This design was run with modified .lib files in place of the original ASAP7 PDK's. Gate delays, capacitances and power were changed (see the excerpt below), so these are not the results of the original ASAP7. The PDK's .lef, .gds and wire RC files are unchanged.

## src/rtl/branch_resolve_if.sv

```systemverilog
// Branch resolve unit bus: fetch-side prediction push, execute-side
// resolution, BTB update / redirect outputs and optional statistics.
// The unit uses the slave modport; the fetch/execute side uses master.
interface branch_resolve_if #(
    parameter int PTR_BITS = 3
);
    logic                pred_valid;
    logic [31:0]         pred_pc;
    logic                pred_hit;
    logic [31:0]         pred_target;
    logic                pred_ready;
    logic                res_valid;
    logic                res_taken;
    logic [31:0]         res_target;
    logic                res_ready;
    logic                flush_in;
    logic                upd_valid;
    logic [31:0]         upd_pc;
    logic                upd_taken;
    logic [31:0]         upd_target;
    logic                redirect;
    logic [31:0]         redirect_pc;
    logic [PTR_BITS:0]   occupancy;
    logic [31:0]         stat_resolved;
    logic [31:0]         stat_mispred;

    modport master (
        output pred_valid, pred_pc, pred_hit, pred_target,
        output res_valid, res_taken, res_target, flush_in,
        input  pred_ready, res_ready,
        input  upd_valid, upd_pc, upd_taken, upd_target,
        input  redirect, redirect_pc, occupancy,
        input  stat_resolved, stat_mispred
    );

    modport slave (
        input  pred_valid, pred_pc, pred_hit, pred_target,
        input  res_valid, res_taken, res_target, flush_in,
        output pred_ready, res_ready,
        output upd_valid, upd_pc, upd_taken, upd_target,
        output redirect, redirect_pc, occupancy,
        output stat_resolved, stat_mispred
    );
endinterface

```

## src/rtl/branch_resolve_unit.sv

```systemverilog
// Branch resolve unit: in-order queue of fetch-time BTB predictions.
// The oldest entry is compared against the execute-stage outcome; every
// resolve produces a registered BTB update, a mispredict additionally
// produces a one-cycle fetch redirect and discards all younger entries.
// Optional statistics counters are enabled with the macro BRU_STATS_EN.
module branch_resolve_unit #(
    parameter int DEPTH    = 8,
    parameter int PTR_BITS = 3
) (
    input  logic                    clk,
    input  logic                    rst_n,
    branch_resolve_if.slave         bus
);

    localparam logic [PTR_BITS:0] FULL_CNT = (PTR_BITS+1)'(DEPTH);
    localparam logic [PTR_BITS:0] ONE_CNT  = (PTR_BITS+1)'(1);

    // Prediction storage (data only, never reset)
    logic [31:0]         pc_mem_q  [DEPTH];
    logic                hit_mem_q [DEPTH];
    logic [31:0]         tgt_mem_q [DEPTH];

    logic [PTR_BITS-1:0] wr_ptr_q, wr_ptr_d;
    logic [PTR_BITS-1:0] rd_ptr_q, rd_ptr_d;
    logic [PTR_BITS:0]   count_q,  count_d;

    logic                upd_valid_q,   upd_valid_d;
    logic [31:0]         upd_pc_q,      upd_pc_d;
    logic                upd_taken_q,   upd_taken_d;
    logic [31:0]         upd_target_q,  upd_target_d;
    logic                redirect_q,    redirect_d;
    logic [31:0]         redirect_pc_q, redirect_pc_d;

    logic                full, empty, pred_ready;
    logic                push, pop, mispred, push_store;
    logic [31:0]         head_pc, head_tgt;
    logic                head_hit;

    assign full       = (count_q == FULL_CNT);
    assign empty      = (count_q == '0);
    // Wrong-path fetch is blocked while the redirect pulse is out
    assign pred_ready = !full && !redirect_q;

    assign head_pc  = pc_mem_q[rd_ptr_q];
    assign head_hit = hit_mem_q[rd_ptr_q];
    assign head_tgt = tgt_mem_q[rd_ptr_q];

    assign push = bus.pred_valid && pred_ready && !bus.flush_in;
    assign pop  = bus.res_valid && !empty && !bus.flush_in;

    assign mispred = (head_hit != bus.res_taken) ||
                     (head_hit && bus.res_taken && (head_tgt != bus.res_target));

    // A push coinciding with a mispredict is younger than the head and is dropped
    assign push_store = push && !(pop && mispred);

    // Write accepted predictions into the circular buffer
    always_ff @(posedge clk) begin
        if (push_store) begin
            pc_mem_q[wr_ptr_q]  <= bus.pred_pc;
            hit_mem_q[wr_ptr_q] <= bus.pred_hit;
            tgt_mem_q[wr_ptr_q] <= bus.pred_target;
        end
    end

    // Next-state for pointers, count and registered outputs
    always_comb begin
        wr_ptr_d      = wr_ptr_q;
        rd_ptr_d      = rd_ptr_q;
        count_d       = count_q;
        upd_valid_d   = 1'b0;
        redirect_d    = 1'b0;
        upd_pc_d      = upd_pc_q;
        upd_taken_d   = upd_taken_q;
        upd_target_d  = upd_target_q;
        redirect_pc_d = redirect_pc_q;

        if (bus.flush_in) begin
            wr_ptr_d = '0;
            rd_ptr_d = '0;
            count_d  = '0;
        end else if (pop && mispred) begin
            rd_ptr_d = rd_ptr_q + 1'b1;
            wr_ptr_d = rd_ptr_q + 1'b1;
            count_d  = '0;
        end else begin
            if (push) wr_ptr_d = wr_ptr_q + 1'b1;
            if (pop)  rd_ptr_d = rd_ptr_q + 1'b1;
            if (push && !pop)      count_d = count_q + ONE_CNT;
            else if (pop && !push) count_d = count_q - ONE_CNT;
        end

        if (pop) begin
            upd_valid_d  = 1'b1;
            upd_pc_d     = head_pc;
            upd_taken_d  = bus.res_taken;
            upd_target_d = bus.res_target;
            if (mispred) begin
                redirect_d    = 1'b1;
                redirect_pc_d = bus.res_taken ? bus.res_target : head_pc + 32'd4;
            end
        end
    end

    // Control and output registers
    always_ff @(posedge clk or negedge rst_n) begin
        if (!rst_n) begin
            wr_ptr_q      <= '0;
            rd_ptr_q      <= '0;
            count_q       <= '0;
            upd_valid_q   <= 1'b0;
            upd_pc_q      <= '0;
            upd_taken_q   <= 1'b0;
            upd_target_q  <= '0;
            redirect_q    <= 1'b0;
            redirect_pc_q <= '0;
        end else begin
            wr_ptr_q      <= wr_ptr_d;
            rd_ptr_q      <= rd_ptr_d;
            count_q       <= count_d;
            upd_valid_q   <= upd_valid_d;
            upd_pc_q      <= upd_pc_d;
            upd_taken_q   <= upd_taken_d;
            upd_target_q  <= upd_target_d;
            redirect_q    <= redirect_d;
            redirect_pc_q <= redirect_pc_d;
        end
    end

`ifdef BRU_STATS_EN
    logic [31:0] stat_resolved_q, stat_mispred_q;

    // Free-running wrap-around statistics; flush does not clear them
    always_ff @(posedge clk or negedge rst_n) begin
        if (!rst_n) begin
            stat_resolved_q <= '0;
            stat_mispred_q  <= '0;
        end else begin
            if (pop)            stat_resolved_q <= stat_resolved_q + 32'd1;
            if (pop && mispred) stat_mispred_q  <= stat_mispred_q + 32'd1;
        end
    end

    assign bus.stat_resolved = stat_resolved_q;
    assign bus.stat_mispred  = stat_mispred_q;
`else
    assign bus.stat_resolved = '0;
    assign bus.stat_mispred  = '0;
`endif

    assign bus.pred_ready  = pred_ready;
    assign bus.res_ready   = !empty;
    assign bus.upd_valid   = upd_valid_q;
    assign bus.upd_pc      = upd_pc_q;
    assign bus.upd_taken   = upd_taken_q;
    assign bus.upd_target  = upd_target_q;
    assign bus.redirect    = redirect_q;
    assign bus.redirect_pc = redirect_pc_q;
    assign bus.occupancy   = count_q;

endmodule
```

## src/flat_wrapper.sv

```systemverilog
// flat-port wrapper written by rule: the top's interface ports become plain ports
module branch_resolve_unit_flat 
#(
    parameter int DEPTH    = 8,
    parameter int PTR_BITS = 3
)
  (clk, rst_n, bus_pred_valid, bus_pred_pc, bus_pred_hit, bus_pred_target, bus_res_valid, bus_res_taken, bus_res_target, bus_flush_in, bus_pred_ready, bus_res_ready, bus_upd_valid, bus_upd_pc, bus_upd_taken, bus_upd_target, bus_redirect, bus_redirect_pc, bus_occupancy, bus_stat_resolved, bus_stat_mispred);
  branch_resolve_if #(.PTR_BITS(PTR_BITS)) bus_i ();
  input  logic clk;
  input  logic rst_n;
  input wire logic [$bits(bus_i.pred_valid)-1:0] bus_pred_valid;
  input wire logic [$bits(bus_i.pred_pc)-1:0] bus_pred_pc;
  input wire logic [$bits(bus_i.pred_hit)-1:0] bus_pred_hit;
  input wire logic [$bits(bus_i.pred_target)-1:0] bus_pred_target;
  input wire logic [$bits(bus_i.res_valid)-1:0] bus_res_valid;
  input wire logic [$bits(bus_i.res_taken)-1:0] bus_res_taken;
  input wire logic [$bits(bus_i.res_target)-1:0] bus_res_target;
  input wire logic [$bits(bus_i.flush_in)-1:0] bus_flush_in;
  output wire logic [$bits(bus_i.pred_ready)-1:0] bus_pred_ready;
  output wire logic [$bits(bus_i.res_ready)-1:0] bus_res_ready;
  output wire logic [$bits(bus_i.upd_valid)-1:0] bus_upd_valid;
  output wire logic [$bits(bus_i.upd_pc)-1:0] bus_upd_pc;
  output wire logic [$bits(bus_i.upd_taken)-1:0] bus_upd_taken;
  output wire logic [$bits(bus_i.upd_target)-1:0] bus_upd_target;
  output wire logic [$bits(bus_i.redirect)-1:0] bus_redirect;
  output wire logic [$bits(bus_i.redirect_pc)-1:0] bus_redirect_pc;
  output wire logic [$bits(bus_i.occupancy)-1:0] bus_occupancy;
  output wire logic [$bits(bus_i.stat_resolved)-1:0] bus_stat_resolved;
  output wire logic [$bits(bus_i.stat_mispred)-1:0] bus_stat_mispred;
  assign bus_i.pred_valid = bus_pred_valid;
  assign bus_i.pred_pc = bus_pred_pc;
  assign bus_i.pred_hit = bus_pred_hit;
  assign bus_i.pred_target = bus_pred_target;
  assign bus_i.res_valid = bus_res_valid;
  assign bus_i.res_taken = bus_res_taken;
  assign bus_i.res_target = bus_res_target;
  assign bus_i.flush_in = bus_flush_in;
  assign bus_pred_ready = bus_i.pred_ready;
  assign bus_res_ready = bus_i.res_ready;
  assign bus_upd_valid = bus_i.upd_valid;
  assign bus_upd_pc = bus_i.upd_pc;
  assign bus_upd_taken = bus_i.upd_taken;
  assign bus_upd_target = bus_i.upd_target;
  assign bus_redirect = bus_i.redirect;
  assign bus_redirect_pc = bus_i.redirect_pc;
  assign bus_occupancy = bus_i.occupancy;
  assign bus_stat_resolved = bus_i.stat_resolved;
  assign bus_stat_mispred = bus_i.stat_mispred;
  branch_resolve_unit #(.DEPTH(DEPTH), .PTR_BITS(PTR_BITS)) u_core (.clk(clk), .rst_n(rst_n), .bus(bus_i));
endmodule
```

## config.mk

```make
export PLATFORM = asap7
export DESIGN_NAME = branch_resolve_unit_flat
export DESIGN_NICKNAME = d
export VERILOG_FILES = /design/src/rtl/branch_resolve_if.sv /design/src/rtl/branch_resolve_unit.sv /design/src/flat_wrapper.sv
export SDC_FILE = /design/constraint.sdc
export NUM_CORES = 1
export LEC_CHECK = 0
export BC_NLDM_LIB_FILES = /design/modified/asap7sc7p5t_AO_RVT_FF_nldm_211120.lib /design/modified/asap7sc7p5t_INVBUF_RVT_FF_nldm_220122.lib /design/modified/asap7sc7p5t_OA_RVT_FF_nldm_211120.lib /design/modified/asap7sc7p5t_SIMPLE_RVT_FF_nldm_211120.lib /design/modified/asap7sc7p5t_SEQ_RVT_FF_nldm_220123.lib
export BUFFER_PORTS_ARGS = -buffer_cell BUFx3_ASAP7_75t_R
export CORE_AREA = 1 1 31.3 31.5
export CORNER = BC
export CTS_CLUSTER_DIAMETER = 40
export DETAILED_ROUTE_END_ITERATION = 6
export DIE_AREA = 0 0 32.3 32.5
export PLACE_DENSITY_LB_ADDON = 0.3
export SKIP_LAST_GASP = 1
export SLEW_MARGIN = 20
export SYNTH_ARGS = -nofsm -noshare
export SYNTH_HDL_FRONTEND = slang
export SYNTH_SLANG_ARGS = --single-unit
```

## constraint.sdc

```tcl
# times in ps, capacitances in fF
create_clock -name clk -period 580 [get_ports clk]
set_input_delay 116 -clock clk [delete_from_list [all_inputs] [get_ports clk]]
set_output_delay 116 -clock clk [all_outputs]
set_load 10 [all_outputs]
```

## asap7_excerpts/config.mk

```make
# From asap7/config.mk (excerpt)
# The design's config.mk overrides what is set with ?=.
export DONT_USE_CELLS          = *x1p*_ASAP7* *xp*_ASAP7*
export DONT_USE_CELLS          += SDF* ICG*
export PLACE_DENSITY ?= 0.60
export MIN_ROUTING_LAYER       ?= M2
export MIN_CLK_ROUTING_LAYER   ?= M4
export MAX_ROUTING_LAYER       ?= M7
```

## asap7_excerpts/tech.lef

```lef
# From asap7/lef/asap7_tech_1x_201209.lef (excerpt)
LAYER M1
  TYPE ROUTING ;
  DIRECTION VERTICAL ;
  PITCH 0.036 ;
  WIDTH 0.018 ;
END M1
LAYER M2
  TYPE ROUTING ;
  DIRECTION HORIZONTAL ;
  WIDTH 0.018 ;
  PITCH 0.045 0.036 ;
END M2
LAYER M3
  TYPE ROUTING ;
  DIRECTION VERTICAL ;
  PITCH 0.036 ;
  WIDTH 0.018 ;
END M3
LAYER M4
  TYPE ROUTING ;
  DIRECTION HORIZONTAL ;
  PITCH 0.048 ;
  WIDTH 0.024 ;
END M4
LAYER M5
  TYPE ROUTING ;
  DIRECTION VERTICAL ;
  PITCH 0.048 ;
  WIDTH 0.024 ;
END M5
LAYER M6
  TYPE ROUTING ;
  DIRECTION HORIZONTAL ;
  PITCH 0.064 ;
  WIDTH 0.032 ;
END M6
LAYER M7
  TYPE ROUTING ;
  DIRECTION VERTICAL ;
  PITCH 0.064 ;
  WIDTH 0.032 ;
  TYPE ROUTING ;
  DIRECTION VERTICAL ;
END M7
# From asap7/lef/asap7sc7p5t_28_R_1x_220121a.lef (excerpt)
SITE asap7sc7p5t
  CLASS CORE ;
  SIZE 0.054 BY 0.270 ;
END asap7sc7p5t
```

## asap7_excerpts/setRC.tcl

```tcl
# From asap7/setRC.tcl (excerpt)
# kohm/um and fF/um, for estimates until the routed wires are extracted.
set_layer_rc -layer M2 -resistance 4.62311E-02 -capacitance 1.84542E-01
set_layer_rc -layer M3 -resistance 3.63251E-02 -capacitance 1.53955E-01
set_layer_rc -layer M4 -resistance 2.03083E-02 -capacitance 1.89434E-01
set_layer_rc -layer M5 -resistance 1.93005E-02 -capacitance 1.71593E-01
set_layer_rc -layer M6 -resistance 1.18619E-02 -capacitance 1.76146E-01
set_layer_rc -layer M7 -resistance 1.25311E-02 -capacitance 1.47030E-01
set_wire_rc -signal -resistance 3.23151E-02 -capacitance 1.73323E-01
set_wire_rc -clock -resistance 5.13971E-02 -capacitance 1.44549E-01
```

## asap7_excerpts/modified/cells.lib

```liberty
/* modified .lib: these are not the original PDK's values */
/* An excerpt, not the whole library; the values are the modified ones that the flow read. It holds,
   for a selection of cell families, the type with the most total area after synthesis (run 1). It
   also covers part of the worst setup path after layout (run 1). Delay tables are given for some
   arcs of that path, cut to the rows and columns near its slews and loads. Of an arc's conditions,
   only those that set its delay on the path are kept. The other tables are samples, cut to their
   first index points. Units and nominal conditions, the same in each file, are given once. Other
   cells, attributes and tables are omitted. */
/* /design/modified/asap7sc7p5t_AO_RVT_FF_nldm_211120.lib (modified) */
library (asap7sc7p5t_AO_RVT_FF_nldm_211120) {
  delay_model : table_lookup;
  capacitive_load_unit (1,ff);
  leakage_power_unit : "1pW";
  time_unit : "1ps";
  voltage_unit : "1V";
  nom_voltage : 0.77;
  lu_table_template (delay_template_7x7_x1) {
    variable_1 : input_net_transition;
    variable_2 : total_output_net_capacitance;
  }
  power_lut_template (power_template_7x7_x1) {
    variable_1 : input_transition_time;
    variable_2 : total_output_net_capacitance;
  }
  cell (AO21x2_ASAP7_75t_R) {
    area : 0.10206;
    pin (Y) {
      direction : output;
      function : "(A1 * A2) + (B)";
      timing () {
        related_pin : "A2";
        timing_sense : positive_unate;
        timing_type : combinational;
        cell_fall (delay_template_7x7_x1) {
          index_1 ("20, 40, 80");
          index_2 ("1.44, 2.88");
          values ( \
            "35.6717, 39.7939", \
            "43.7069, 48.0109", \
            "54.9586, 59.4817" \
          );
        }
      }
    }
    pin (A1) {
      direction : input;
      capacitance : 0.520493;
      rise_capacitance : 0.520493;
      fall_capacitance : 0.514842;
    }
    pin (A2) {
      direction : input;
      capacitance : 0.533869;
      rise_capacitance : 0.533805;
      fall_capacitance : 0.533869;
    }
    pin (B) {
      direction : input;
      capacitance : 0.534081;
      rise_capacitance : 0.528037;
      fall_capacitance : 0.534081;
    }
  }
  cell (AOI21x1_ASAP7_75t_R) {
    area : 0.11664;
    leakage_power () {
      value : 120.381;
    }
    pin (Y) {
      direction : output;
      function : "(!A1 * !B) + (!A2 * !B)";
      internal_power () {
        related_pin : "B";
        when : "(!A1 * !A2)";
        rise_power (power_template_7x7_x1) {
          index_1 ("5, 10");
          index_2 ("0.36, 0.72, 1.44");
          values ( \
            "0.370272, 0.375723, 0.381389", \
            "0.364041, 0.367065, 0.3724" \
          );
        }
      }
    }
    pin (A1) {
      direction : input;
      capacitance : 1.04142;
      rise_capacitance : 1.02756;
      fall_capacitance : 1.04142;
    }
    pin (A2) {
      direction : input;
      capacitance : 0.915407;
      rise_capacitance : 0.914626;
      fall_capacitance : 0.915407;
    }
    pin (B) {
      direction : input;
      capacitance : 1.04296;
      rise_capacitance : 1.04296;
      fall_capacitance : 1.04087;
    }
  }
}
/* /design/modified/asap7sc7p5t_INVBUF_RVT_FF_nldm_220122.lib (modified) */
library (asap7sc7p5t_INVBUF_RVT_FF_nldm_211120) {
  lu_table_template (delay_template_7x7_x1) {
    variable_1 : input_net_transition;
    variable_2 : total_output_net_capacitance;
  }
  cell (BUFx2_ASAP7_75t_R) {
    area : 0.0729;
    leakage_power () {
      value : 159.171;
    }
    pin (Y) {
      direction : output;
      function : "A";
    }
    pin (A) {
      direction : input;
      capacitance : 0.623205;
      rise_capacitance : 0.623205;
      fall_capacitance : 0.622842;
    }
  }
  cell (BUFx6f_ASAP7_75t_R) {
    area : 0.1458;
    pin (Y) {
      direction : output;
      function : "A";
      timing () {
        related_pin : "A";
        timing_sense : positive_unate;
        timing_type : combinational;
        cell_rise (delay_template_7x7_x1) {
          index_1 ("40, 80, 160");
          index_2 ("5.76, 11.52, 23.04");
          values ( \
            "33.4496, 38.3361, 47.1769", \
            "40.9616, 46.0113, 54.866", \
            "50.2539, 55.5871, 64.5933" \
          );
        }
      }
    }
    pin (A) {
      direction : input;
      capacitance : 1.43981;
      rise_capacitance : 1.43981;
      fall_capacitance : 1.43599;
    }
  }
  cell (INVx1_ASAP7_75t_R) {
    area : 0.04374;
    leakage_power () {
      value : 83.4975;
    }
    pin (Y) {
      direction : output;
      function : "!A";
    }
    pin (A) {
      direction : input;
      capacitance : 0.560647;
      rise_capacitance : 0.560616;
      fall_capacitance : 0.560647;
    }
  }
  cell (INVx2_ASAP7_75t_R) {
    area : 0.05832;
    pin (Y) {
      direction : output;
      function : "!A";
      timing () {
        related_pin : "A";
        timing_sense : negative_unate;
        timing_type : combinational;
        cell_fall (delay_template_7x7_x1) {
          index_1 ("10, 20, 40, 80");
          index_2 ("5.76, 11.52, 23.04");
          values ( \
            "16.1771, 25.9466, 45.2272", \
            "20.519, 30.4649, 49.8258", \
            "26.6458, 39.1275, 59.2371", \
            "34.2048, 51.2663, 76.6094" \
          );
        }
      }
    }
    pin (A) {
      direction : input;
      capacitance : 1.08277;
      rise_capacitance : 1.08198;
      fall_capacitance : 1.08277;
    }
  }
}
/* /design/modified/asap7sc7p5t_OA_RVT_FF_nldm_211120.lib (modified) */
library (asap7sc7p5t_OA_RVT_FF_nldm_211120) {
  lu_table_template (delay_template_7x7_x1) {
    variable_1 : input_net_transition;
    variable_2 : total_output_net_capacitance;
  }
  cell (OA211x2_ASAP7_75t_R) {
    area : 0.11664;
    leakage_power () {
      value : 139.535;
    }
    pin (Y) {
      direction : output;
      function : "(A1 * B * C) + (A2 * B * C)";
      timing () {
        related_pin : "B";
        timing_sense : positive_unate;
        timing_type : combinational;
        when : "(A1 * A2 * C)";
        cell_fall (delay_template_7x7_x1) {
          index_1 ("10, 20, 40");
          index_2 ("1.44, 2.88");
          values ( \
            "39.374, 43.5436", \
            "43.9092, 48.0848", \
            "54.0013, 58.1301" \
          );
        }
      }
    }
    pin (A1) {
      direction : input;
      capacitance : 0.524931;
      rise_capacitance : 0.52054;
      fall_capacitance : 0.524931;
    }
    pin (A2) {
      direction : input;
      capacitance : 0.553306;
      rise_capacitance : 0.552965;
      fall_capacitance : 0.553306;
    }
    pin (B) {
      direction : input;
      capacitance : 0.423906;
      rise_capacitance : 0.423906;
      fall_capacitance : 0.417382;
    }
    pin (C) {
      direction : input;
      capacitance : 0.433843;
      rise_capacitance : 0.433843;
      fall_capacitance : 0.425968;
    }
  }
}
/* /design/modified/asap7sc7p5t_SIMPLE_RVT_FF_nldm_211120.lib (modified) */
library (asap7sc7p5t_SIMPLE_RVT_FF_nldm_250407) {
  lu_table_template (delay_template_7x7) {
    variable_1 : input_net_transition;
    variable_2 : total_output_net_capacitance;
  }
  power_lut_template (power_template_7x7) {
    variable_1 : input_transition_time;
    variable_2 : total_output_net_capacitance;
  }
  cell (AND3x1_ASAP7_75t_R) {
    area : 0.08748;
    cell_leakage_power : 100.592;
    leakage_power () {
      value : 100.592;
    }
    pin (Y) {
      direction : output;
      function : "(A * B * C)";
      internal_power () {
        related_pin : "C";
        rise_power (power_template_7x7) {
          index_1 ("5, 10");
          index_2 ("0.72, 1.44, 2.88");
          values ( \
            "0.391095, 0.401716, 0.414532", \
            "0.379563, 0.390069, 0.402925" \
          );
        }
      }
    }
    pin (A) {
      direction : input;
      capacitance : 0.542257;
      rise_capacitance : 0.54151;
      fall_capacitance : 0.542257;
    }
    pin (B) {
      direction : input;
      capacitance : 0.508331;
      rise_capacitance : 0.508331;
      fall_capacitance : 0.499059;
    }
    pin (C) {
      direction : input;
      capacitance : 0.535696;
      rise_capacitance : 0.535696;
      fall_capacitance : 0.525787;
    }
  }
  cell (AND5x1_ASAP7_75t_R) {
    area : 0.11664;
    pin (Y) {
      direction : output;
      function : "(A * B * C * D * E)";
      timing () {
        related_pin : "E";
        timing_sense : positive_unate;
        timing_type : combinational;
        cell_rise (delay_template_7x7) {
          index_1 ("10, 20");
          index_2 ("5.76, 11.52");
          values ( \
            "51.7987, 70.5744", \
            "52.993, 71.7677" \
          );
        }
      }
    }
    pin (A) {
      direction : input;
      capacitance : 0.469598;
      rise_capacitance : 0.468049;
      fall_capacitance : 0.469598;
    }
    pin (B) {
      direction : input;
      capacitance : 0.432462;
      rise_capacitance : 0.432462;
      fall_capacitance : 0.424054;
    }
    pin (C) {
      direction : input;
      capacitance : 0.43129;
      rise_capacitance : 0.43129;
      fall_capacitance : 0.422131;
    }
    pin (D) {
      direction : input;
      capacitance : 0.431022;
      rise_capacitance : 0.431022;
      fall_capacitance : 0.421362;
    }
    pin (E) {
      direction : input;
      capacitance : 0.465136;
      rise_capacitance : 0.465136;
      fall_capacitance : 0.454755;
    }
  }
  cell (FAx1_ASAP7_75t_R) {
    area : 0.20412;
    cell_leakage_power : 205.056;
    leakage_power () {
      value : 205.056;
    }
    pin (CON) {
      direction : output;
      function : "(!A * !B) + (!A * !CI) + (!B * !CI)";
      timing () {
        related_pin : "A";
        timing_sense : negative_unate;
        timing_type : combinational;
        cell_rise (delay_template_7x7) {
          index_1 ("5, 10");
          index_2 ("0.72, 1.44, 2.88");
          values ( \
            "12.501, 15.8651, 22.5194", \
            "13.7064, 17.0818, 23.7558" \
          );
        }
      }
    }
    pin (SN) {
      direction : output;
      function : "(A * B * !CI) + (A * !B * CI) + (!A * B * CI) + (!A * !B * !CI)";
    }
    pin (A) {
      direction : input;
      capacitance : 1.53246;
      rise_capacitance : 1.53246;
      fall_capacitance : 1.53105;
    }
    pin (B) {
      direction : input;
      capacitance : 1.68148;
      rise_capacitance : 1.67903;
      fall_capacitance : 1.68148;
    }
    pin (CI) {
      direction : input;
      capacitance : 1.23847;
      rise_capacitance : 1.23678;
      fall_capacitance : 1.23847;
    }
  }
  cell (NAND2x1_ASAP7_75t_R) {
    area : 0.08748;
    cell_leakage_power : 104.423;
    leakage_power () {
      value : 104.423;
    }
    pin (Y) {
      direction : output;
      function : "(!A) + (!B)";
    }
    pin (A) {
      direction : input;
      capacitance : 0.949502;
      rise_capacitance : 0.949502;
      fall_capacitance : 0.919873;
    }
    pin (B) {
      direction : input;
      capacitance : 0.950884;
      rise_capacitance : 0.949467;
      fall_capacitance : 0.950884;
    }
  }
  cell (NAND2x2_ASAP7_75t_R) {
    area : 0.1458;
    pin (Y) {
      direction : output;
      function : "(!A) + (!B)";
      timing () {
        related_pin : "A";
        timing_sense : negative_unate;
        timing_type : combinational;
        cell_fall (delay_template_7x7) {
          index_1 ("20, 40");
          index_2 ("5.76, 11.52, 23.04, 46.08");
          values ( \
            "18.4763, 27.212, 43.9825, 77.342", \
            "22.0698, 32.0422, 49.6497, 83.1055" \
          );
        }
      }
    }
    pin (A) {
      direction : input;
      capacitance : 1.8472;
      rise_capacitance : 1.8472;
      fall_capacitance : 1.79185;
    }
    pin (B) {
      direction : input;
      capacitance : 1.95515;
      rise_capacitance : 1.9518;
      fall_capacitance : 1.95515;
    }
  }
  cell (NOR2x1_ASAP7_75t_R) {
    area : 0.08748;
    cell_leakage_power : 86.2411;
    leakage_power () {
      value : 86.2411;
    }
    pin (Y) {
      direction : output;
      function : "(!A * !B)";
      timing () {
        related_pin : "A";
        timing_sense : negative_unate;
        timing_type : combinational;
        cell_rise (delay_template_7x7) {
          index_1 ("5, 10");
          index_2 ("0.72, 1.44");
          values ( \
            "7.13901, 9.12662", \
            "8.42133, 10.4724" \
          );
        }
      }
    }
    pin (A) {
      direction : input;
      capacitance : 1.08944;
      rise_capacitance : 1.05275;
      fall_capacitance : 1.08944;
    }
    pin (B) {
      direction : input;
      capacitance : 1.10419;
      rise_capacitance : 1.10419;
      fall_capacitance : 1.10223;
    }
  }
  cell (OR3x1_ASAP7_75t_R) {
    area : 0.08748;
    cell_leakage_power : 128.14;
    leakage_power () {
      value : 128.14;
    }
    pin (Y) {
      direction : output;
      function : "(A) + (B) + (C)";
    }
    pin (A) {
      direction : input;
      capacitance : 0.509882;
      rise_capacitance : 0.509882;
      fall_capacitance : 0.508924;
    }
    pin (B) {
      direction : input;
      capacitance : 0.478286;
      rise_capacitance : 0.469139;
      fall_capacitance : 0.478286;
    }
    pin (C) {
      direction : input;
      capacitance : 0.504089;
      rise_capacitance : 0.493867;
      fall_capacitance : 0.504089;
    }
  }
  cell (OR4x1_ASAP7_75t_R) {
    area : 0.10206;
    pin (Y) {
      direction : output;
      function : "(A) + (B) + (C) + (D)";
      timing () {
        related_pin : "A";
        timing_sense : positive_unate;
        timing_type : combinational;
        cell_fall (delay_template_7x7) {
          index_1 ("5, 10, 20");
          index_2 ("0.72, 1.44, 2.88");
          values ( \
            "20.1808, 22.8545, 27.2341", \
            "21.1567, 23.8339, 28.2037", \
            "23.672, 26.3363, 30.7016" \
          );
        }
      }
    }
    pin (A) {
      direction : input;
      capacitance : 0.512405;
      rise_capacitance : 0.512405;
      fall_capacitance : 0.511196;
    }
    pin (B) {
      direction : input;
      capacitance : 0.478643;
      rise_capacitance : 0.469672;
      fall_capacitance : 0.478643;
    }
    pin (C) {
      direction : input;
      capacitance : 0.477621;
      rise_capacitance : 0.467739;
      fall_capacitance : 0.477621;
    }
    pin (D) {
      direction : input;
      capacitance : 0.491746;
      rise_capacitance : 0.481003;
      fall_capacitance : 0.491746;
    }
  }
  cell (TIEHIx1_ASAP7_75t_R) {
    area : 0.04374;
    cell_leakage_power : 1.37511;
    leakage_power () {
      value : 1.37511;
    }
    pin (H) {
      direction : output;
      function : "1";
    }
  }
  cell (XNOR2x2_ASAP7_75t_R) {
    area : 0.16038;
    cell_leakage_power : 189.869;
    leakage_power () {
      value : 189.869;
    }
    pin (Y) {
      direction : output;
      function : "(A * B) + (!A * !B)";
      timing () {
        related_pin : "B";
        timing_sense : non_unate;
        timing_type : combinational;
        cell_rise (delay_template_7x7) {
          index_1 ("10, 20");
          index_2 ("1.44, 2.88, 5.76");
          values ( \
            "19.7907, 21.8528, 25.5537", \
            "22.1879, 24.2488, 27.9525" \
          );
        }
      }
    }
    pin (A) {
      direction : input;
      capacitance : 0.941549;
      rise_capacitance : 0.935972;
      fall_capacitance : 0.941549;
    }
    pin (B) {
      direction : input;
      capacitance : 0.882476;
      rise_capacitance : 0.882476;
      fall_capacitance : 0.798849;
    }
  }
}
/* /design/modified/asap7sc7p5t_SEQ_RVT_FF_nldm_220123.lib (modified) */
library (asap7sc7p5t_SEQ_RVT_FF_nldm_220123) {
  lu_table_template (delay_template_7x7) {
    variable_1 : input_net_transition;
    variable_2 : total_output_net_capacitance;
  }
  power_lut_template (passive_power_template_7x1) {
    variable_1 : input_transition_time;
  }
  cell (DFFASRHQNx1_ASAP7_75t_R) {
    area : 0.37908;
    pin (QN) {
      direction : output;
      function : "IQN";
      timing () {
        related_pin : "CLK";
        timing_sense : non_unate;
        timing_type : rising_edge;
        cell_rise (delay_template_7x7) {
          index_1 ("20, 40");
          index_2 ("5.76, 11.52, 23.04");
          values ( \
            "75.2751, 95.8924, 134.29", \
            "80.1846, 100.793, 139.215" \
          );
        }
      }
    }
    pin (CLK) {
      direction : input;
      capacitance : 0.437742;
      rise_capacitance : 0.437742;
      fall_capacitance : 0.437573;
    }
    pin (D) {
      direction : input;
      capacitance : 0.542383;
      rise_capacitance : 0.542383;
      fall_capacitance : 0.539845;
    }
    pin (RESETN) {
      direction : input;
      capacitance : 0.698531;
      rise_capacitance : 0.698531;
      fall_capacitance : 0.696264;
    }
    pin (SETN) {
      direction : input;
      capacitance : 1.01308;
      rise_capacitance : 1.01104;
      fall_capacitance : 1.01308;
    }
    ff (IQN,IQNN) {
      clear : "!SETN";
      clocked_on : "CLK";
      next_state : "!D";
      preset : "!RESETN";
    }
  }
  cell (DFFHQNx1_ASAP7_75t_R) {
    area : 0.2916;
    leakage_power () {
      value : 204.949;
    }
    pin (QN) {
      direction : output;
      function : "IQN";
    }
    pin (CLK) {
      direction : input;
      capacitance : 0.454149;
      rise_capacitance : 0.450181;
      fall_capacitance : 0.454149;
      internal_power () {
        when : "(!D * !QN)";
        fall_power (passive_power_template_7x1) {
          index_1 ("5, 10");
          values ( \
            "0.671543, 0.666122" \
          );
        }
      }
    }
    pin (D) {
      direction : input;
      capacitance : 0.540574;
      rise_capacitance : 0.540574;
      fall_capacitance : 0.538753;
    }
    ff (IQN,IQNN) {
      clocked_on : "CLK";
      next_state : "!D";
    }
  }
}
```

Results with the modified .lib:
==> The excerpt's cells in the synthesized netlist (run 1) <==
{ "synth_cells_by_type": {"columns": ["lib_cell", "count", "area_um2"], "rows": [
  ["DFFHQNx1", 520, 151.632],
  ["AND3x1", 515, 45.052],
  ["DFFASRHQNx1", 109, 41.320],
  ["AOI21x1", 289, 33.709],
  ["OA211x2", 244, 28.460],
  ["NAND2x1", 277, 24.232],
  ["INVx1", 441, 19.289],
  ["BUFx2", 258, 18.808],
  ["NOR2x1", 94, 8.223],
  ["OR3x1", 84, 7.348],
  ["AO21x2", 50, 5.103],
  ["XNOR2x2", 29, 4.651],
  ["BUFx6f", 24, 3.499],
  ["OR4x1", 16, 1.633],
  ["AND5x1", 7, 0.816],
  ["NAND2x2", 4, 0.583],
  ["FAx1", 2, 0.408],
  ["INVx2", 2, 0.117],
  ["TIEHIx1", 1, 0.044],
  ["other types (21)", 627, 60.215],
  ["all cells", 3593, 455.144]
]} }

==> Slew, load and delay along the final worst setup path (run 1) <==
With extracted wires. A load is pins plus wire; the timer also models wire resistance, so a delay can differ from the table's value at that load.
{ "layout_launch": {"path_kind": "register to register", "launch_clk_at_ps": 136.7} }
{ "layout_arcs": {"columns": ["lib_cell", "arc", "edge_in_out", "input_wire_delay_ps", "in_slew_ps", "fanout", "load_fF", "cell_delay_ps"], "rows": [
  ["DFFASRHQNx1", "CLK to QN", "rise to rise", 0.0, 25.2, 5, 7.05, 81.0],
  ["BUFx6f", "A to Y", "rise to rise", 0.4, 65.5, 11, 12.12, 42.3],
  ["INVx2", "A to Y", "rise to fall", 1.3, 29.5, 8, 8.82, 28.5],
  ["AND2x4", "A to Y", "fall to fall", 2.1, 42.7, 12, 11.32, 35.4],
  ["OA211x2", "B to Y", "fall to fall", 3.1, 26.3, 1, 1.07, 46.0],
  ["OR4x1", "A to Y", "fall to fall", 0.1, 14.7, 1, 1.22, 24.2],
  ["XNOR2x2", "B to Y", "fall to rise", 0.2, 11.7, 1, 4.81, 24.0],
  ["AND4x1", "C to Y", "rise to rise", 2.1, 19.3, 1, 1.53, 31.2],
  ["AND5x1", "E to Y", "rise to rise", 0.4, 18.2, 1, 1.75, 39.6],
  ["AO21x2", "A2 to Y", "rise to rise", 0.4, 21.2, 6, 11.45, 56.6],
  ["BUFx6f", "A to Y", "rise to rise", 2.8, 67.2, 5, 10.08, 41.7],
  ["NAND2x2", "A to Y", "rise to fall", 1.8, 25.9, 8, 12.37, 29.1],
  ["BUFx3", "A to Y", "fall to fall", 1.0, 78.8, 8, 8.40, 56.1],
  ["AO21x2", "A2 to Y", "fall to fall", 2.1, 33.3, 1, 0.59, 38.5]
]} }
{ "layout_path_end": {"arrival_ps": 728.7, "t_required_ps": 708.3, "setup_slack_ps": -20.3} }

Results with the modified .lib:
==> impl_metrics.env, run 1 <==
export IMPL_die_area_um2=1050
export IMPL_syn_area_per_cell_um2=0.127
export IMPL_synthTopCellsByCount="DFFHQNx1 (520), AND3x1 (515), INVx1 (441)"
export IMPL_track_usage_pct=12.9
export IMPL_power_share_switching_pct=36.9
export IMPL_globalplace_congestion=0.596
export IMPL_start_util_pct=49.8
export IMPL_relSlewSlack_pct=13.1
export IMPL_drtIter0Drc=811
export IMPL_grt_max_degree=87
export IMPL_diodes=0
export IMPL_grt_busiest_layer="M2"
export IMPL_synth_area_leader_cell="DFFHQNx1"
export IMPL_fillers=4963
export IMPL_switchingPower_w=0.00311
export IMPL_firstDrtPassIters=4
export IMPL_ys_flop_type="DFFHQNx1"
export IMPL_ys_warn_count=1
export IMPL_power_w=0.00842
export IMPL_ys_seq_area_share_pct=42.4
export IMPL_drive_gt1_share_pct=25.2
export IMPL_maxSlewViolCount=0
export IMPL_leakagePower_nw=502
export IMPL_p_clk_share_pct=13.4
export IMPL_clk_latency_ps=141
export IMPL_r2r_end="u_core.pc_mem_q[2][11]$_DFFE_PP_"
export IMPL_r2r_start="u_core.rd_ptr_q[0]$_DFFE_PN0P_"
export IMPL_yosysMostFrequentCell="DFFHQNx1"
export IMPL_min_period_ps=600
export IMPL_r2r_setup_slack_ps=-20
export IMPL_coreArea_um2=914
export IMPL_dp_hpwl_mm=8.09
export IMPL_pre_cts_slack_ps=-4.84
export IMPL_holdPathEnd="u_core.pc_mem_q[5][1]$_DFFE_PP_"
export IMPL_fin_ws_ps=-20.3
export IMPL_seqPwrFrac_pct=33.9
export IMPL_critical_path_arrival_ps=729
export IMPL_irDropWorstVdd_uv=5170
export IMPL_min_delay_start="bus_pred_pc[1]"
export IMPL_rsz0062_at_grt="true"
export IMPL_worst_ep_required_time_ps=708
export IMPL_hold_class="input pin to flop"
export IMPL_pin_count=272
export IMPL_fin_worst_skew_ps=16.5
export IMPL_grt_use_m2_pct=33.0
export IMPL_cts_htree_levels=1
export IMPL_final_hold_viol_count=0
export IMPL_worst_setup_path_type="flop to flop"
export IMPL_p_int_w=0.00531
export IMPL_nets=3951
export IMPL_syn_to_final_growth_pct=8.60
export IMPL_wl_per_cell_um=2.88
export IMPL_crit_fanout=12
export IMPL_vias=33400
export IMPL_grt_pass1_wl_mm=17.1
export IMPL_cts_made_buffers=29
export IMPL_cts_tree="built"
export IMPL_synth_cell_types=40
export IMPL_die_h_um=32.5
export IMPL_wl_mm=11.9
export IMPL_postRouteAntennaNets=0
export IMPL_max_cap_violations=0
export IMPL_num_rows=112
export IMPL_min_path_cells=2
export IMPL_grt_ovfl_total=0
export IMPL_start_kind="flop"
export IMPL_grt_pass1_vias=28300
export IMPL_synth_area_leaders="DFFHQNx1 (33%), AND3x1 (9.9%), DFFASRHQNx1 (9.1%), AOI21x1 (7.4%), AO21x1 (6.4%)"
export IMPL_use_m4_pct=3.92
export IMPL_powerDensity_nw_per_um2=17000
export IMPL_reg2reg_depth=13
export IMPL_vias_per_cell=8.05
export IMPL_syn_inst=3593
export IMPL_tightestPinTransition_ps=278
export IMPL_combPwrFrac_pct=52.7
export IMPL_timing_final_crit_share_pct=104
export IMPL_violations="negative setup slack"
export IMPL_synthDominantCellAreaShare_pct=33.3
export IMPL_status="finished with violations"
export IMPL_cts_sinks=629
export IMPL_setup_tns_ps=-3459
export IMPL_ys_ff_latch=629
export IMPL_setup_violations_final=446
export IMPL_synth_async_reset_ratio_pct=17.3
export IMPL_cts_clk_slew_worst_paths_ps=26
export IMPL_cts_root_buf="BUFx8"
export IMPL_syn_area_um2=455
export IMPL_use_m3_pct=24.8
export IMPL_portBuffers=207
export IMPL_die_w_um=32.3
export IMPL_drcViolationCount=0
export IMPL_end_kind="flop"
export IMPL_max_freq_mhz=1670
export IMPL_clock_path_buffers=3
per-stage QoR:
stage	area, µm²	hold WS (ps)	util [%]	instances
floorplan	463	47.1	-	3764
global placement	475	48.3	51.9	4027
detailed placement	475	48.8	51.9	4027
CTS	490	0.0450	53.5	4118
global route	494	0.0992	54.1	4149
finish	494	7.27	54.1	4149
flip-flops by register name, indices dropped and copies added, names as in the netlist:
name,count
u_core.bus.upd_target,32
u_core.pc_mem_q,256
u_core.tgt_mem_q,256
u_core.hit_mem_q,8
u_core.bus.redirect,1
u_core.wr_ptr_q,3
u_core.rd_ptr_q,3
u_core.bus.upd_taken,1
u_core.bus.upd_valid,1
u_core.bus.upd_pc,32
u_core.bus.redirect_pc,32
u_core.bus.occupancy,4
cells in the final DEF, fill, tap and decap left out, types with 7 or more instances in the layout:
| cell | n |
|---|---|
| DFFHQNx1 | 520 |
| AND3x1 | 505 |
| INVx1 | 446 |
| AO21x1 | 333 |
| AOI21x1 | 289 |
| BUFx3 | 287 |
| NAND2x1 | 273 |
| OA211x2 | 244 |
| DFFASRHQNx1 | 109 |
| TIEHIx1 | 109 |
| NOR2x1 | 93 |
| OR3x1 | 84 |
| OA21x2 | 79 |
| BUFx6f | 69 |
| TIELOx1 | 64 |
| AND2x2 | 61 |
| AO21x2 | 50 |
| BUFx2 | 43 |
| XNOR2x2 | 29 |
| BUFx16f | 26 |
| OR4x1 | 16 |
| AND4x1 | 12 |
| OR2x2 | 11 |
| BUFx12f | 10 |
| AOI211x1 | 9 |
| OAI21x1 | 9 |
| AND3x2 | 9 |
| NAND2x2 | 9 |
| XOR2x2 | 8 |
| AND5x1 | 7 |
per-layer routing:
metal / part of all wire [%] / wire length [µm] / up-vias
M3: 46 / 5520 / 2505
M6: 0 / 0 / 0
M2: 37 / 4480 / 18400
M1: - / - / 12300
M5: 1.7 / 201 / 2
M4: 15 / 1750 / 193
M7: 0 / 0 / -
logic make-up after synthesis:
family,after synthesis,share of synthesized area (%)
AND/OR/NAND/NOR,1084,21.0
AO/OA/AOI/OAI,1033,24.2
buffers and inverters,806,10.9
flip-flops,629,42.4
XOR/XNOR,37,1.30
adder cells (fa/ha/maj),2,0.0897
other,2,0.0192
worst max-delay path by stage:
stage / cells after the start / endpoint / from / slack, ps
floorplan: 16 / u_core.pc_mem_q[1][10]$_DFFE_PP_ / u_core.rd_ptr_q[1]$_DFFE_PN0P_ / 69
global placement: 14 / u_core.tgt_mem_q[2][7]$_DFFE_PP_ / u_core.rd_ptr_q[1]$_DFFE_PN0P_ / -3
detailed placement: 14 / u_core.tgt_mem_q[2][7]$_DFFE_PP_ / u_core.rd_ptr_q[1]$_DFFE_PN0P_ / -5
CTS: 13 / u_core.bus.redirect_pc[22]$_DFFE_PN0P_ / u_core.rd_ptr_q[0]$_DFFE_PN0P_ / -6
global route: 15 / u_core.tgt_mem_q[2][3]$_DFFE_PP_ / u_core.rd_ptr_q[1]$_DFFE_PN0P_ / -25
finish: 13 / u_core.pc_mem_q[2][11]$_DFFE_PP_ / u_core.rd_ptr_q[0]$_DFFE_PN0P_ / -20
layout make-up:
type                    count  area, µm²  area share (%)
multi-input cells        2157        213            43.1
flip-flops and latches    629        193            39.0
repair buffers            413       41.4            8.37
inverters                 443       19.4            3.93
clock buffers              35       9.80            1.98
well taps                 281       8.19            1.66
tie cells                 173       7.57            1.53
clock inverters            18       1.87           0.378
timing repair:
item / CTS / global route
setup buffers: 0 / 13
gates resized for setup: 9 / 50
endpoints found under the hold margin: 65 / 5
endpoints found under the setup margin: 150 / 540
cloned: 1 / 13
hold buffers: 37 / 5
pin swaps: 0 / 28
power by group through the flow:
| stage | logic (W) | registers [W] | clock network, W |
|---|---|---|---|
| floorplan | 0.00360 | 0.00288 | 0 |
| global placement | 0.00426 | 0.00292 | 0 |
| detailed placement | 0.00428 | 0.00292 | 0 |
| CTS | 0.00430 | 0.00286 | 0.00113 |
| global route | 0.00458 | 0.00289 | 0.00118 |
| finish | 0.00444 | 0.00286 | 0.00113 |
worst max-delay path: stages, from the launching register on:
cell	delay, ps
DFFASRHQNx1	81
BUFx6f	42
INVx2	29
AND2x4	35
OA211x2	46
OR4x1	24
XNOR2x2	24
AND4x1	31
AND5x1	40
AO21x2	57
BUFx6f	42
NAND2x2	29
BUFx3	56
AO21x2	39
No activity file was read; power rests on OpenSTA's default activity.
==> run 2, diff against run 1 <==
- PLACE_DENSITY: unset -> 0.7
- PLACE_DENSITY_LB_ADDON: 0.3 -> unset
Results with the modified .lib:
==> impl_metrics.env, run 2 (same netlist as run 1, synthesis figures left out) <==
export IMPL_status="finished with violations"
export IMPL_violations="negative setup slack"
export IMPL_vias_per_cell=8.00
export IMPL_crit_fanout=32
export IMPL_cts_clk_slew_worst_paths_ps=27
export IMPL_die_h_um=32.5
export IMPL_portBuffers=207
export IMPL_leakagePower_nw=500
export IMPL_cts_htree_levels=1
export IMPL_start_util_pct=49.8
export IMPL_postRouteAntennaNets=0
export IMPL_area_sequential_um2=193
export IMPL_power_share_switching_pct=36.9
export IMPL_grt_pass1_wl_mm=17.1
export IMPL_rsz0062_at_grt="true"
export IMPL_worst_setup_path_type="flop to flop"
export IMPL_coreArea_um2=914
export IMPL_critical_path_arrival_ps=733
export IMPL_p_int_w=0.00532
export IMPL_num_rows=112
export IMPL_seqPwrFrac_pct=33.8
export IMPL_clock_path_buffers=3
export IMPL_final_common_cell="DFFHQNx1"
export IMPL_cts_made_buffers=29
export IMPL_max_cap_violations=0
export IMPL_maxSlewViolCount=0
export IMPL_pin_count=272
export IMPL_globalplace_congestion=0.600
export IMPL_tightestPinTransition_ps=225
export IMPL_wl_per_cell_um=2.84
export IMPL_drtIter0Drc=894
export IMPL_die_area_um2=1050
export IMPL_drcViolationCount=0
export IMPL_min_path_cells=2
export IMPL_most_common_layout_cells="DFFHQNx1 (520), AND3x1 (506), INVx1 (444)"
export IMPL_r2r_setup_slack_ps=-32
export IMPL_pre_cts_slack_ps=-13.2
export IMPL_worst_ep_required_time_ps=701
export IMPL_fin_worst_skew_ps=18.3
export IMPL_grt_ovfl_total=0
export IMPL_end_kind="flop"
export IMPL_clk_latency_ps=141
export IMPL_setup_tns_ps=-9373
export IMPL_dp_hpwl_mm=8.13
export IMPL_start_kind="flop"
export IMPL_die_w_um=32.3
export IMPL_cts_tree="built"
export IMPL_diodes=0
export IMPL_wl_mm=11.8
export IMPL_setup_violations_final=545
export IMPL_powerDensity_nw_per_um2=17100
export IMPL_p_clk_share_pct=13.9
export IMPL_reg2reg_depth=14
export IMPL_power_w=0.00843
export IMPL_drive_gt1_share_pct=25.2
export IMPL_combPwrFrac_pct=52.3
export IMPL_grt_pass1_vias=28500
export IMPL_fillers=4832
export IMPL_final_hold_viol_count=0
export IMPL_timing_final_crit_share_pct=105
export IMPL_hold_class="input pin to flop"
export IMPL_syn_to_final_growth_pct=8.53
export IMPL_min_period_ps=612
export IMPL_fin_ws_ps=-31.7
export IMPL_firstDrtPassIters=4
export IMPL_max_freq_mhz=1630
export IMPL_track_usage_pct=12.9
export IMPL_grt_max_degree=88
export IMPL_cts_root_buf="BUFx8"
export IMPL_cts_sinks=629
export IMPL_vias=33200
export IMPL_largestRegisters="u_core.pc_mem_q (256), u_core.tgt_mem_q (256)"
export IMPL_multi_input_area_um2=213
export IMPL_switchingPower_w=0.00311
export IMPL_relSlewSlack_pct=29.7
export IMPL_nets=3950
export IMPL_irDropWorstVdd_uv=5250
run 2: critical path: stages (launching register included):
cell,delay [ps]
DFFASRHQNx1,68
BUFx6f,45
BUFx12f,39
BUFx3,30
NAND2x1,10
OA211x2,41
OR4x1,36
XNOR2x2,23
AND4x1,22
AND5x1,42
AO21x2,46
BUFx3,50
BUFx6f,43
AO21x1,31
OA21x2,25
run 2: power groups by stage:
stage	registers (W)	clock network, W	logic (W)
after floorplan	0.00288	0	0.00360
after global placement	0.00291	0	0.00431
after detailed placement	0.00292	0	0.00433
after CTS	0.00285	0.00117	0.00436
after global routing	0.00288	0.00121	0.00456
final	0.00285	0.00117	0.00441
run 2: layer usage:
metal  routed length [µm]  GRT usage [%]  share of wire [%]  up-vias
M1                      -              -                  -    12300
M2                   4410           32.2                 37    18400
M3                   5530           25.4                 47     2322
M4                   1590           3.77                 14      187
M5                    215           1.86                1.8        6
M6                      9              0              0.076        2
M7                      6              0              0.051        -
run 2: area by class of cell:
| cell class | instances | area share, % |
|---|---|---|
| clock buffers | 38 | 2.12 |
| multi-input cells | 2156 | 43.1 |
| tie cells | 173 | 1.53 |
| inverters | 443 | 3.94 |
| well taps | 281 | 1.66 |
| clock inverters | 16 | 0.363 |
| repair buffers | 413 | 8.26 |
| flip-flops and latches | 629 | 39.1 |
run 2: timing repair:
| action | CTS | global route |
|---|---|---|
| gates resized for setup | 26 | 11 |
| setup buffers | 0 | 2 |
| pin swaps | 1 | 0 |
| hold buffers | 45 | 1 |
| endpoints found under the setup margin | 281 | 558 |
| gates cloned | 1 | 3 |
| endpoints found under the hold margin | 86 | 1 |
run 2: final timing paths:
check                                             startpoint                                     to
min in group asynchronous                              rst_n  u_core.bus.upd_target[14]$_DFFE_PN0P_
max reg2reg                   u_core.rd_ptr_q[0]$_DFFE_PN0P_        u_core.pc_mem_q[5][8]$_DFFE_PP_
max in group asynchronous                              rst_n      u_core.bus.upd_pc[19]$_DFFE_PN0P_
min reg2reg                u_core.tgt_mem_q[6][13]$_DFFE_PP_      u_core.tgt_mem_q[6][13]$_DFFE_PP_
min                                        bus_res_target[7]   u_core.bus.upd_target[7]$_DFFE_PN0P_
max                           u_core.rd_ptr_q[0]$_DFFE_PN0P_        u_core.pc_mem_q[5][8]$_DFFE_PP_
run 2: stage by stage:
step                      hold slack [ps]  instance area [µm²]  utilization (%)  std cells
final                                8.05                  494             54.0       4149
after global routing                 2.14                  494             54.0       4149
after CTS                           0.467                  493             53.9       4143
after detailed placement             48.8                  476             52.0       4043
after global placement               48.3                  476             52.0       4043
after floorplan                      47.1                  463                -       3764
